[src/rtl/tls_pkg.sv]
// tls_pkg: shared types and constants for the traffic light sensor front end
package tls_pkg;
  typedef enum logic [1:0] {S_IDLE, S_RISE, S_ON, S_FALL} sens_state_t;
  localparam int CNT_W = 8;
  localparam int CNT_MAX = 255;
endpackage

[src/rtl/sensor_debounce.sv]
// sensor_debounce: one sensor channel (synchronizer, qualify FSM, registered output)
// Optional saturating vehicle counter when CAR_COUNT_EN is defined.
module sensor_debounce
  import tls_pkg::*;
#(
  parameter int DEB_CYCLES = 4,
  localparam int CW = $clog2(DEB_CYCLES + 1)
) (
  input  logic clk,
  input  logic reset,
  input  logic raw,
`ifdef CAR_COUNT_EN
  input  logic clr_cnt,
  output logic [CNT_W-1:0] count,
`endif
  output logic s
);
  localparam bit ONE = DEB_CYCLES == 1;
  logic sync1, sync2, hit, on_n;
  logic [CW-1:0] cnt, cnt_n;
  sens_state_t state, state_n;
  assign hit = cnt == CW'(DEB_CYCLES - 1);
  always_comb begin
    state_n = state;
    cnt_n = cnt;
    case (state)
      S_IDLE: if (sync2) begin
        state_n = ONE ? S_ON : S_RISE;
        cnt_n = ONE ? '0 : CW'(1);
      end
      S_RISE: begin
        state_n = !sync2 ? S_IDLE : hit ? S_ON : S_RISE;
        cnt_n = (!sync2 || hit) ? '0 : cnt + CW'(1);
      end
      S_ON: if (!sync2) begin
        state_n = ONE ? S_IDLE : S_FALL;
        cnt_n = ONE ? '0 : CW'(1);
      end
      S_FALL: begin
        state_n = sync2 ? S_ON : hit ? S_IDLE : S_FALL;
        cnt_n = (sync2 || hit) ? '0 : cnt + CW'(1);
      end
      default: begin
        state_n = S_IDLE;
        cnt_n = '0;
      end
    endcase
  end
  // output flop follows the qualified state, so it changes on the transition edge
  assign on_n = state_n == S_ON || state_n == S_FALL;
  always_ff @(posedge clk or posedge reset)
    if (reset) begin
      sync1 <= 1'b0;
      sync2 <= 1'b0;
      state <= S_IDLE;
      cnt <= '0;
      s <= 1'b0;
    end else begin
      sync1 <= raw;
      sync2 <= sync1;
      state <= state_n;
      cnt <= cnt_n;
      s <= on_n;
    end
`ifdef CAR_COUNT_EN
  always_ff @(posedge clk or posedge reset)
    if (reset) count <= '0;
    else count <= clr_cnt ? '0 : (on_n && !s && count != CNT_W'(CNT_MAX)) ? count + CNT_W'(1) : count;
`endif
endmodule

[src/rtl/sensor_conditioner.sv]
// sensor_conditioner: debounced road A/B vehicle sensors for the light controller
// Optional vehicle counters when CAR_COUNT_EN is defined.
module sensor_conditioner
  import tls_pkg::*;
#(
  parameter int DEB_CYCLES = 4
) (
  input  logic clk,
  input  logic reset,
  input  logic rawA,
  input  logic rawB,
`ifdef CAR_COUNT_EN
  input  logic clr_cnt,
  output logic [CNT_W-1:0] countA,
  output logic [CNT_W-1:0] countB,
`endif
  output logic sA,
  output logic sB
);
  sensor_debounce #(.DEB_CYCLES(DEB_CYCLES)) u_a (
    .clk(clk), .reset(reset), .raw(rawA),
`ifdef CAR_COUNT_EN
    .clr_cnt(clr_cnt), .count(countA),
`endif
    .s(sA)
  );
  sensor_debounce #(.DEB_CYCLES(DEB_CYCLES)) u_b (
    .clk(clk), .reset(reset), .raw(rawB),
`ifdef CAR_COUNT_EN
    .clr_cnt(clr_cnt), .count(countB),
`endif
    .s(sB)
  );
endmodule
[config.mk]
export PLATFORM = asap7
export DESIGN_NAME = sensor_conditioner
export DESIGN_NICKNAME = d
export VERILOG_FILES = /design/src/rtl/tls_pkg.sv /design/src/rtl/sensor_debounce.sv /design/src/rtl/sensor_conditioner.sv
export SDC_FILE = /design/constraint.sdc
export NUM_CORES = 1
export LEC_CHECK = 0
export ABC_AREA = 0
export BUFFER_PORTS_ARGS = -buffer_cell BUFx2_ASAP7_75t_R
export CELL_PAD_IN_SITES_DETAIL_PLACEMENT = 1
export CELL_PAD_IN_SITES_GLOBAL_PLACEMENT = 2
export CORE_MARGIN = 1
export CORE_UTILIZATION = 42
export CORNER = TC
export CTS_BUF_LIST = BUFx4_ASAP7_75t_R
export CTS_CLUSTER_DIAMETER = 25
export DETAILED_ROUTE_END_ITERATION = 7
export PLACE_DENSITY_LB_ADDON = 0.1
export SYNTH_ARGS = -nofsm -noshare
export SYNTH_HDL_FRONTEND = slang
export SYNTH_SLANG_ARGS = --single-unit
export TNS_END_PERCENT = 100
[constraint.sdc]
# times in ps, capacitances in fF
create_clock -name clk -period 190 [get_ports clk]
set_input_delay 28.5 -clock clk [delete_from_list [all_inputs] [get_ports clk]]
set_output_delay 28.5 -clock clk [all_outputs]
set_load 5 [all_outputs]
# Word-level counts from Yosys, hierarchy flattened
# Index checks and enable logic that the tools add are counted.
[word_totals]
register_bits = 16
latch_bits = 0
mem_bits_rw = 0
rom_bits = 0
inputBits = 4
out_inout_bits = 2
memories = 0
[classes]
addsub = 2
multipliers = 0
n_div = 0
magnitude_cmp = 0
eq_ne = 16
shift = 0
mux = 24
bitwise = 0
n_reduce_logical = 12
[op_table]
columns = ["op", "n"]
rows = [
  ["2-bit two-way mux", 12],
  ["3-bit two-way mux", 8],
  ["3-bit one-hot mux with 4 select lines", 2],
  ["2-bit equality test (second input constant)", 8],
  ["2-bit one-hot mux with 4 select lines", 2],
  ["3-bit by 1-bit adder with 3-bit output (second input constant)", 2],
  ["3-bit by 2-bit equality test with 1-bit output (second input constant)", 2],
  ["1-bit logical OR", 6],
  ["2-bit by 1-bit equality test with 1-bit output (second input constant)", 2],
  ["2-bit logical NOT", 2],
  ["2-bit by 1-bit inequality test with 1-bit output (second input constant)", 2],
  ["2-bit inequality test (second input constant)", 2],
  ["2-bit AND reduction", 2],
  ["1-bit logical NOT", 2],
]

# Depth between registers and ports, before layout
# Gate-level depths: netlist of the first run.
[logic_depth]
word_depth = 6
ltp_mapped = 3
ltp_nobuf = 3

# Modules after synthesis
# From an unflattened synthesis of the first run, not the netlist that was laid out.
[hier_totals]
cells_unflattened = 58
area_unflattened_um2 = 9.156
[modules_own_cells]
columns = ["mod", "n_inst", "cells_each", "area_per_inst_um2", "seq_area_each_um2"]
rows = [
  ["sensor_debounce", 2, 29, 4.578, 2.654],
]

# Worst setup path before layout of the first run
# Ideal clock, no wire load.
[synth_path]
path_kind = "reg2reg"
startpoint = "register, netlist name u_a.s"
endpoint = "register u_a.cnt[2]"
setup_ps = 27.5
arrival_time_ps = 155.9
required_time_ps = 162.5
setup_slack_ps = 6.7
stages_incl_launch_ff = 4
n_path_buf = 0
synth_period_minus_slack_ps = 183.3
path_cell_list = "DFFASRHQNx1 XNOR2x1 OR3x1 AOI21x1"
[synth_rtl]
columns = ["element", "line_no", "source"]
rows = [
  ["end signal: assignment", "sensor_debounce.sv:62", "cnt <= cnt_n;"],
  ["end: declaration", "sensor_debounce.sv:20", "logic [CW-1:0] cnt, cnt_n;"],
]

# Worst setup path in the final report of the first run
[layout_path]
startpoint = "register u_b.s"
endpoint = "output port sB"
[layout_rtl]
columns = ["element", "line_no", "source"]
rows = [
  ["start: declaration", "sensor_debounce.sv:16", "output logic s"],
  ["start signal: assignment", "sensor_debounce.sv:63", "s <= on_n;"],
  ["end: declaration", "sensor_conditioner.sv:18", "output logic sB"],
]
# No word-level cell between the ends.

==> results of run 1 <==
==> cells by family (layout without fill, tap and decap cells) <==
| group | Yosys count | after routing |
|---|---|---|
| other cells | 1 | 14 |
| buf+inv | 9 | 29 |
| simple gates | 20 | 20 |
| compound gates | 6 | 6 |
| flops | 14 | 14 |
| xor+xnor | 6 | 6 |
==> through the flow <==
| stage | TNS [ps] | cell area, sq um | setup slack, ps |
|---|---|---|---|
| 3_5_place_dp | 0 | 11.3 | 5.01 |
| 3_3_place_gp | 0 | 11.3 | 8.12 |
| 6_report | -7.02 | 12.6 | -3.88 |
| 5_1_grt | -17.8 | 12.6 | -9.89 |
| 2_1_floorplan | 0 | 9.81 | 6.65 |
| 4_1_cts | -6.16 | 12.5 | -3.54 |
==> worst register-to-register path: stages, from the launching register on <==
cell         delay (ps)
DFFASRHQNx1          64
BUFx3                27
XNOR2x1              30
OR3x1                37
AOI21x1              12
==> worst paths after layout <==
kind,cells past startpoint,endpoint
worst max-delay path,3,sB
worst min-delay path,2,u_b.s
worst max register to register,4,u_b.cnt[2]
worst min register to register,1,u_a.sync2
max in group asynchronous,2,u_b.cnt[0]
min in group clk,3,u_b.sync1
==> routing by layer <==
metal | up-vias | global-route usage [%] | share of wire [%]
M3 | 24 | 9.67 | 54
M2 | 328 | 9.80 | 36
M1 | 223 | - | -
M4 | 5 | 2.72 | 7.3
M7 | - | 0 | 0
M5 | 0 | 2.49 | 2.6
M6 | 0 | 0 | 0
==> power groups by stage <==
stage | Clock (W) | Sequential [W] | Combinational (W)
detailed placement | 0 | 0.000155 | 0.000143
CTS | 0.0000604 | 0.000148 | 0.000181
global route | 0.0000636 | 0.000151 | 0.000194
global placement | 0 | 0.000154 | 0.000141
floorplan | 0 | 0.000152 | 0.000114
finish | 0.0000590 | 0.000148 | 0.000186
==> cell type report <==
| class | count | area (sq um) | share of cell area, % |
|---|---|---|---|
| clock inverters | 1 | 0.0583 | 0.462 |
| multi-input cells | 32 | 3.50 | 27.7 |
| repair buffers | 16 | 1.41 | 11.2 |
| well taps | 34 | 0.991 | 7.86 |
| inverters | 9 | 0.423 | 3.35 |
| flip-flops and latches | 14 | 5.31 | 42.1 |
| tie cells | 14 | 0.612 | 4.86 |
| clock buffers | 3 | 0.306 | 2.43 |
==> registers in the layout, summed over array words and instances (netlist names) <==
| name | cells |
|---|---|
| u_a.cnt | 3 |
| u_a.s | 1 |
| u_a.state | 1 |
| u_a.sync1 | 1 |
| u_a.sync2 | 1 |
| u_b.cnt | 3 |
| u_b.s | 1 |
| u_b.state | 1 |
| u_b.sync1 | 1 |
| u_b.sync2 | 1 |
==> placed cells by master (no fill, tap or decap), drive strengths merged <==
master / count
DFFASRHQN: 14
OA21: 2
NAND2: 6
OR4: 2
XNOR2: 4
AND2: 2
TIEHI: 14
AOI21: 4
OR3: 6
NOR2: 2
BUF: 19
AND4: 2
INV: 10
XOR2: 2
==> timing repair <==
| action | 4_1_cts | 5_1_grt |
|---|---|---|
| gates resized for setup | 8 | 0 |
| setup buffers | 4 | 1 |
| hold endpoints to repair | 2 | 0 |
| cloned | 0 | 0 |
| setup endpoints to repair | 2 | 3 |
| hold buffers | 4 | 0 |
==> summary.md, run 1 <==
| Metric | Value |
|---|---|
| Status | finished, violations left |
| Violated checks | negative setup slack |
| Synth async-reset ratio | 100% |
| Synthesized area per cell | 0.165 sq um |
| WL M2 | 54 microns |
| # placed instances | 110 |
| Reg2reg setup slack | 5 ps |
| Fillers | 168 |
| CORE AREA | 21.3 sq um |
| Worst path bufs/invs | 3 |
| Combinational family with the most area after synthesis | simple AND/OR/NAND/NOR gates |
| DR WL/cell | 1.23 microns |
| WL final | 151 microns |
| Site row count | 17 |
| Die Area | 44.8 sq um |
| Final period util | 102% |
| GRT Overall Usage | 4.98% |
| NetSw | 0.000147 W |
| Mapped Area | 9.24 sq um |
| Crit. Startpoint | u_b.s |
| Largest area contributor in the netlist | DFFASRHQNx1 |
| Fin Hold WS | 2.29 ps |
| DRC violations left | 0 |
| H-tree depth | 1 |
| Worst Tran Pin Value | 115 ps |
| RePlAce Congestion | 0.485 |
| Non-Filler Instances | 123 |
| Crit Path Class | reg2out |
| Num CTS Buffers | 3 |
| Synth top area cells | DFFASRHQNx1, XNOR2x1, NAND2x1 |
| Worst-path fanout max | 2 |
| Clock power frac | 15.0% |
| Vias/cell | 4.72 |
| Crit-path leading delay family | flip-flops |
| Synth Flop Type | DFFASRHQNx1 |
| Crit path DAT | 165 ps |
| Worst skew pair latency | 50 ps |
| Horiz. Die Dim | 6.69 microns |
| Post-synth top area share | 57.4% |
| XOR/XNOR Fraction of Synth Area | 11.0% |
| Warnings, synthesis | 1 |
| PnR Total Power | 0.000393 W |
| Final Max Slew Viols | 0 |
| RR Startpoint | u_b.s |
| Final Skew | 2.45 ps |
| Vias | 580 |
| First-pass GRT wire length | 258 microns |
| Final hold vios | 0 |
| Top cells by count, synth | DFFASRHQNx1, INVx1, NAND2x1, OR3x1 |
| Clock sink total | 14 |
| Worst setup EP type | output pin |
| Hold Crit Class | in2async |
| Routed Antenna Nets | 0 |
| Simple-gate area share of the yosys netlist | 19.6% |
| Largest net degree at the start of global routing | 15 |
| Worst-path clk slew | 19 ps |
| Critical Path RT | 162 ps |
| Sequential share of power | 37.7% |
| Area delta synth->final | 36.4% |
| Antenna Cells | 0 |
| Compound-Gate Fraction of Synth Area | 7.26% |
| Chip height | 6.69 microns |
| Slew Limit Headroom | 64.1% |
| TritonCTS clock tree | done |
| Vias in the first global route | 566 |
| Unrepaired setup endpoints after global routing | true |
| M4 WL | 11 microns |
| Clock Tree Buf Depth | 2 |
| Syn Inst Count | 56 |
| Port Buffers | 5 |
| Post-synthesis sequential area ratio | 57.4% |
| # IOs | 6 |
| Max Cap Viol | 0 |
| Netlist cell types | 13 |
| Peak supply drop | 9.01 mV |
| Cell with the most instances after synthesis | DFFASRHQNx1 |
| DP HPWL | 105 microns |
| Crit path max-delay cell type | DFFASRHQNx1 |
| Min Clock Period, post-route | 194 ps |
| Drt pass-1 iters | 2 |
| Util after Layout | 59.2% |
| F_max | 5160 MHz |
| CP cell instances | BUFx3 > INVx2 > BUFx6f |
| Internal cell power | 0.000246 W |
| Post-synthesis register bit count | 14 |
| Leak Pwr | 7.38 nW |
| Adder-Cell Fraction of Synth Area | 0% |
| Initial Utilization | 43.4% |
| M3 WL | 81 microns |
| Final setup viols | 2 |
| Share of layout cells above drive strength 1 | 31.5% |
| Gr ovfl total | 0 |
| Clk root buf | BUFx4 |
| Comb pwr share | 47.3% |
| First DRT Iteration DRCs | 15 |
| NumNets Final | 94 |
| Startpoint Class | register |
| Largest stage delay, worst path | 64 ps |
| Fin worst setup slack | -3.88 ps |
| Power density over the cells | 31100 mW/mm^2 |
| Switch share | 37.5% |
Note: power is estimated with default switching activity, not from simulation.
==> run 2: changes to the inputs <==
--- a/config.mk
+++ b/config.mk
@@ -10,7 +10,7 @@
 export CELL_PAD_IN_SITES_DETAIL_PLACEMENT = 1
 export CELL_PAD_IN_SITES_GLOBAL_PLACEMENT = 2
 export CORE_MARGIN = 1
-export CORE_UTILIZATION = 42
+export CORE_UTILIZATION = 40
 export CORNER = TC
 export CTS_BUF_LIST = BUFx4_ASAP7_75t_R
 export CTS_CLUSTER_DIAMETER = 25
==> summary.md, run 2 (synthesis gave the netlist of run 1 again) <==
| Metric | Value |
|---|---|
| DP HPWL | 104 microns (was 105 microns) |
| Startpoint Class | register (unchanged) |
| Clock sink total | 14 (unchanged) |
| Worst skew pair latency | 49 ps (was 50 ps) |
| Status | finished, violations left (unchanged) |
| Largest net degree at the start of global routing | 15 (unchanged) |
| Unrepaired setup endpoints after global routing | true (unchanged) |
| # IOs | 6 (unchanged) |
| RR Startpoint | u_b.s (unchanged) |
| M3 WL | 76 microns (was 81 microns) |
| M4 WL | 10 microns (was 11 microns) |
| Clock power frac | 15.2% (was 15.0%) |
| First DRT Iteration DRCs | 9 (was 15) |
| Crit path DAT | 166 ps (was 165 ps) |
| Comb pwr share | 46.8% (was 47.3%) |
| Most frequent cells in the layout | DFFASRHQNx1, TIEHIx1, INVx1, BUFx2 (was DFFASRHQNx1, TIEHIx1, INVx1, BUFx2, BUFx3) |
| Final Max Slew Viols | 0 (unchanged) |
| DRC violations left | 0 (unchanged) |
| Leak Pwr | 7.28 nW (was 7.38 nW) |
| WL M2 | 58 microns (was 54 microns) |
| WL final | 147 microns (was 151 microns) |
| Sequential share of power | 38.0% (was 37.7%) |
| Area delta synth->final | 35.5% (was 36.4%) |
| Largest stage delay, worst path | 64 ps (about the same) |
| Horiz. Die Dim | 6.81 microns (was 6.69 microns) |
| Worst-path clk slew | 18 ps (was 19 ps) |
| Vias | 540 (was 580) |
| NumNets Final | 93 (was 94) |
| Critical Path RT | 162 ps (about the same) |
| Dpl ws | 5.03 ps (was 5.01 ps) |
| Multi-input logic area | 3.50 sq um (unchanged) |
| CP cell instances | BUFx3 > INVx2 > BUFx6f (unchanged) |
| F_max | 5140 MHz (was 5160 MHz) |
| Slew Limit Headroom | 63.6% (was 64.1%) |
| Worst setup EP type | output pin (unchanged) |
| Hold Crit Class | in2async (unchanged) |
| Site row count | 17 (unchanged) |
| Crit Path Class | reg2out (unchanged) |
| Gr ovfl total | 0 (unchanged) |
| Share of layout cells above drive strength 1 | 30.7% (was 31.5%) |
| R2R depth | 4 (unchanged) |
| RePlAce Congestion | 0.478 (was 0.485) |
| Crit path max-delay cell type | DFFASRHQNx1 (unchanged) |
| Storage element area | 5.31 sq um (unchanged) |
| First-pass GRT wire length | 247 microns (was 258 microns) |
| H-tree depth | 1 (unchanged) |
| Min Clock Period, post-route | 195 ps (was 194 ps) |
| Internal cell power | 0.000241 W (was 0.000246 W) |
| Power density over the cells | 30900 mW/mm^2 (was 31100 mW/mm^2) |
| Drt pass-1 iters | 2 (unchanged) |
| Reg2reg setup slack | 5 ps (about the same) |
| Max Cap Viol | 0 (unchanged) |
| Worst Tran Pin Value | 117 ps (was 115 ps) |
| Peak supply drop | 10.1 mV (was 9.01 mV) |
| Final setup viols | 2 (unchanged) |
| Regs by FF count | u_a.cnt (3), u_b.cnt (3) (unchanged) |
| Violated checks | negative setup slack (unchanged) |
| Fillers | 168 (unchanged) |
| Critical R2R Capture | u_b.cnt[2] (unchanged) |
| Port Buffers | 5 (unchanged) |
| CORE AREA | 21.8 sq um (was 21.3 sq um) |
| PnR Total Power | 0.000387 W (was 0.000393 W) |
| Vias in the first global route | 555 (was 566) |
| Initial Utilization | 42.4% (was 43.4%) |
| Worst-path fanout max | 2 (unchanged) |
| NetSw | 0.000145 W (was 0.000147 W) |
| Final Skew | 1.85 ps (was 2.45 ps) |
| DR WL/cell | 1.20 microns (was 1.23 microns) |
| Num CTS Buffers | 3 (unchanged) |
| Vias/cell | 4.43 (was 4.72) |
| Final hold vios | 0 (unchanged) |
| Routed Antenna Nets | 0 (unchanged) |
| Switch share | 37.6% (was 37.5%) |
| TritonCTS clock tree | done (unchanged) |
| Final period util | 102% (about the same) |
| GRT Overall Usage | 4.66% (was 4.98%) |
| Chip height | 6.81 microns (was 6.69 microns) |
| Antenna Cells | 0 (unchanged) |
| Clk root buf | BUFx4 (unchanged) |
| Die Area | 46.3 sq um (was 44.8 sq um) |
| Clock Tree Buf Depth | 2 (unchanged) |
| Setup TNS | -5.20 ps (was -7.02 ps) |
| Fin worst setup slack | -4.62 ps (was -3.88 ps) |
==> run 2: cell count changes in the layout (fill, tap and decap cells not counted), sizes merged <==
| cell | before | now |
|---|---|---|
| BUF | 19 | 18 |
==> run 2: layer usage <==
| layer | GRT usage [%] | up-vias | part of all wire [%] |
|---|---|---|---|
| M1 | - | 220 | - |
| M2 | 9.56 | 297 | 39 |
| M3 | 9.24 | 20 | 52 |
| M4 | 2.00 | 3 | 6.8 |
| M5 | 2.15 | 0 | 1.4 |
| M6 | 0 | 0 | 0 |
| M7 | 0 | - | 0 |
==> run 2: stage by stage <==
stage	std cells	instance area, sq um	hold slack, ps	utilization (%)
floorplan	69	9.81	18.1	-
global placement	110	11.3	33.9	52.0
detailed placement	110	11.3	34.0	52.0
CTS	122	12.5	4.53	57.4
global route	122	12.5	5.89	57.4
finish	122	12.5	3.13	57.4
==> run 2: layout make-up <==
type                    instances  share of cell area, %
repair buffers                 15                   10.6
flip-flops and latches         14                   42.4
well taps                      34                   7.92
inverters                       9                   3.38
multi-input cells              32                   27.9
clock buffers                   3                   2.44
tie cells                      14                   4.89
clock inverters                 1                  0.466
==> run 2: critical path: cells and delay by family, from the launching register on <==
family	cells	cell delay, ps
buf+inv	3	52
flops	1	64
==> run 2: how the worst max path moves through the flow <==
stage,from,to,slack [ps],depth (start not counted)
3_3_place_gp,u_a.s,u_a.cnt[2],8,3
5_1_grt,u_b.s,sB,-9,3
4_1_cts,u_b.s,sB,-4,3
2_1_floorplan,u_a.s,u_a.cnt[2],7,3
3_5_place_dp,u_b.s,u_b.cnt[2],5,3
6_report,u_b.s,sB,-5,3
==> run 2: power by group through the flow <==
stage | Sequential, W | Clock (W) | Combinational (W)
floorplan | 0.000152 | 0 | 0.000114
global placement | 0.000154 | 0 | 0.000141
detailed placement | 0.000155 | 0 | 0.000142
CTS | 0.000147 | 0.0000599 | 0.000181
global route | 0.000150 | 0.0000622 | 0.000188
finish | 0.000147 | 0.0000588 | 0.000181
==> run 2: what timing repair did <==
item                                    CTS  global route
hold endpoints to repair                  2             0
gates cloned                              0             0
endpoints found under the setup margin    2             2
gates resized for setup                   8             0
hold buffers                              4             0
setup buffers                             4             0
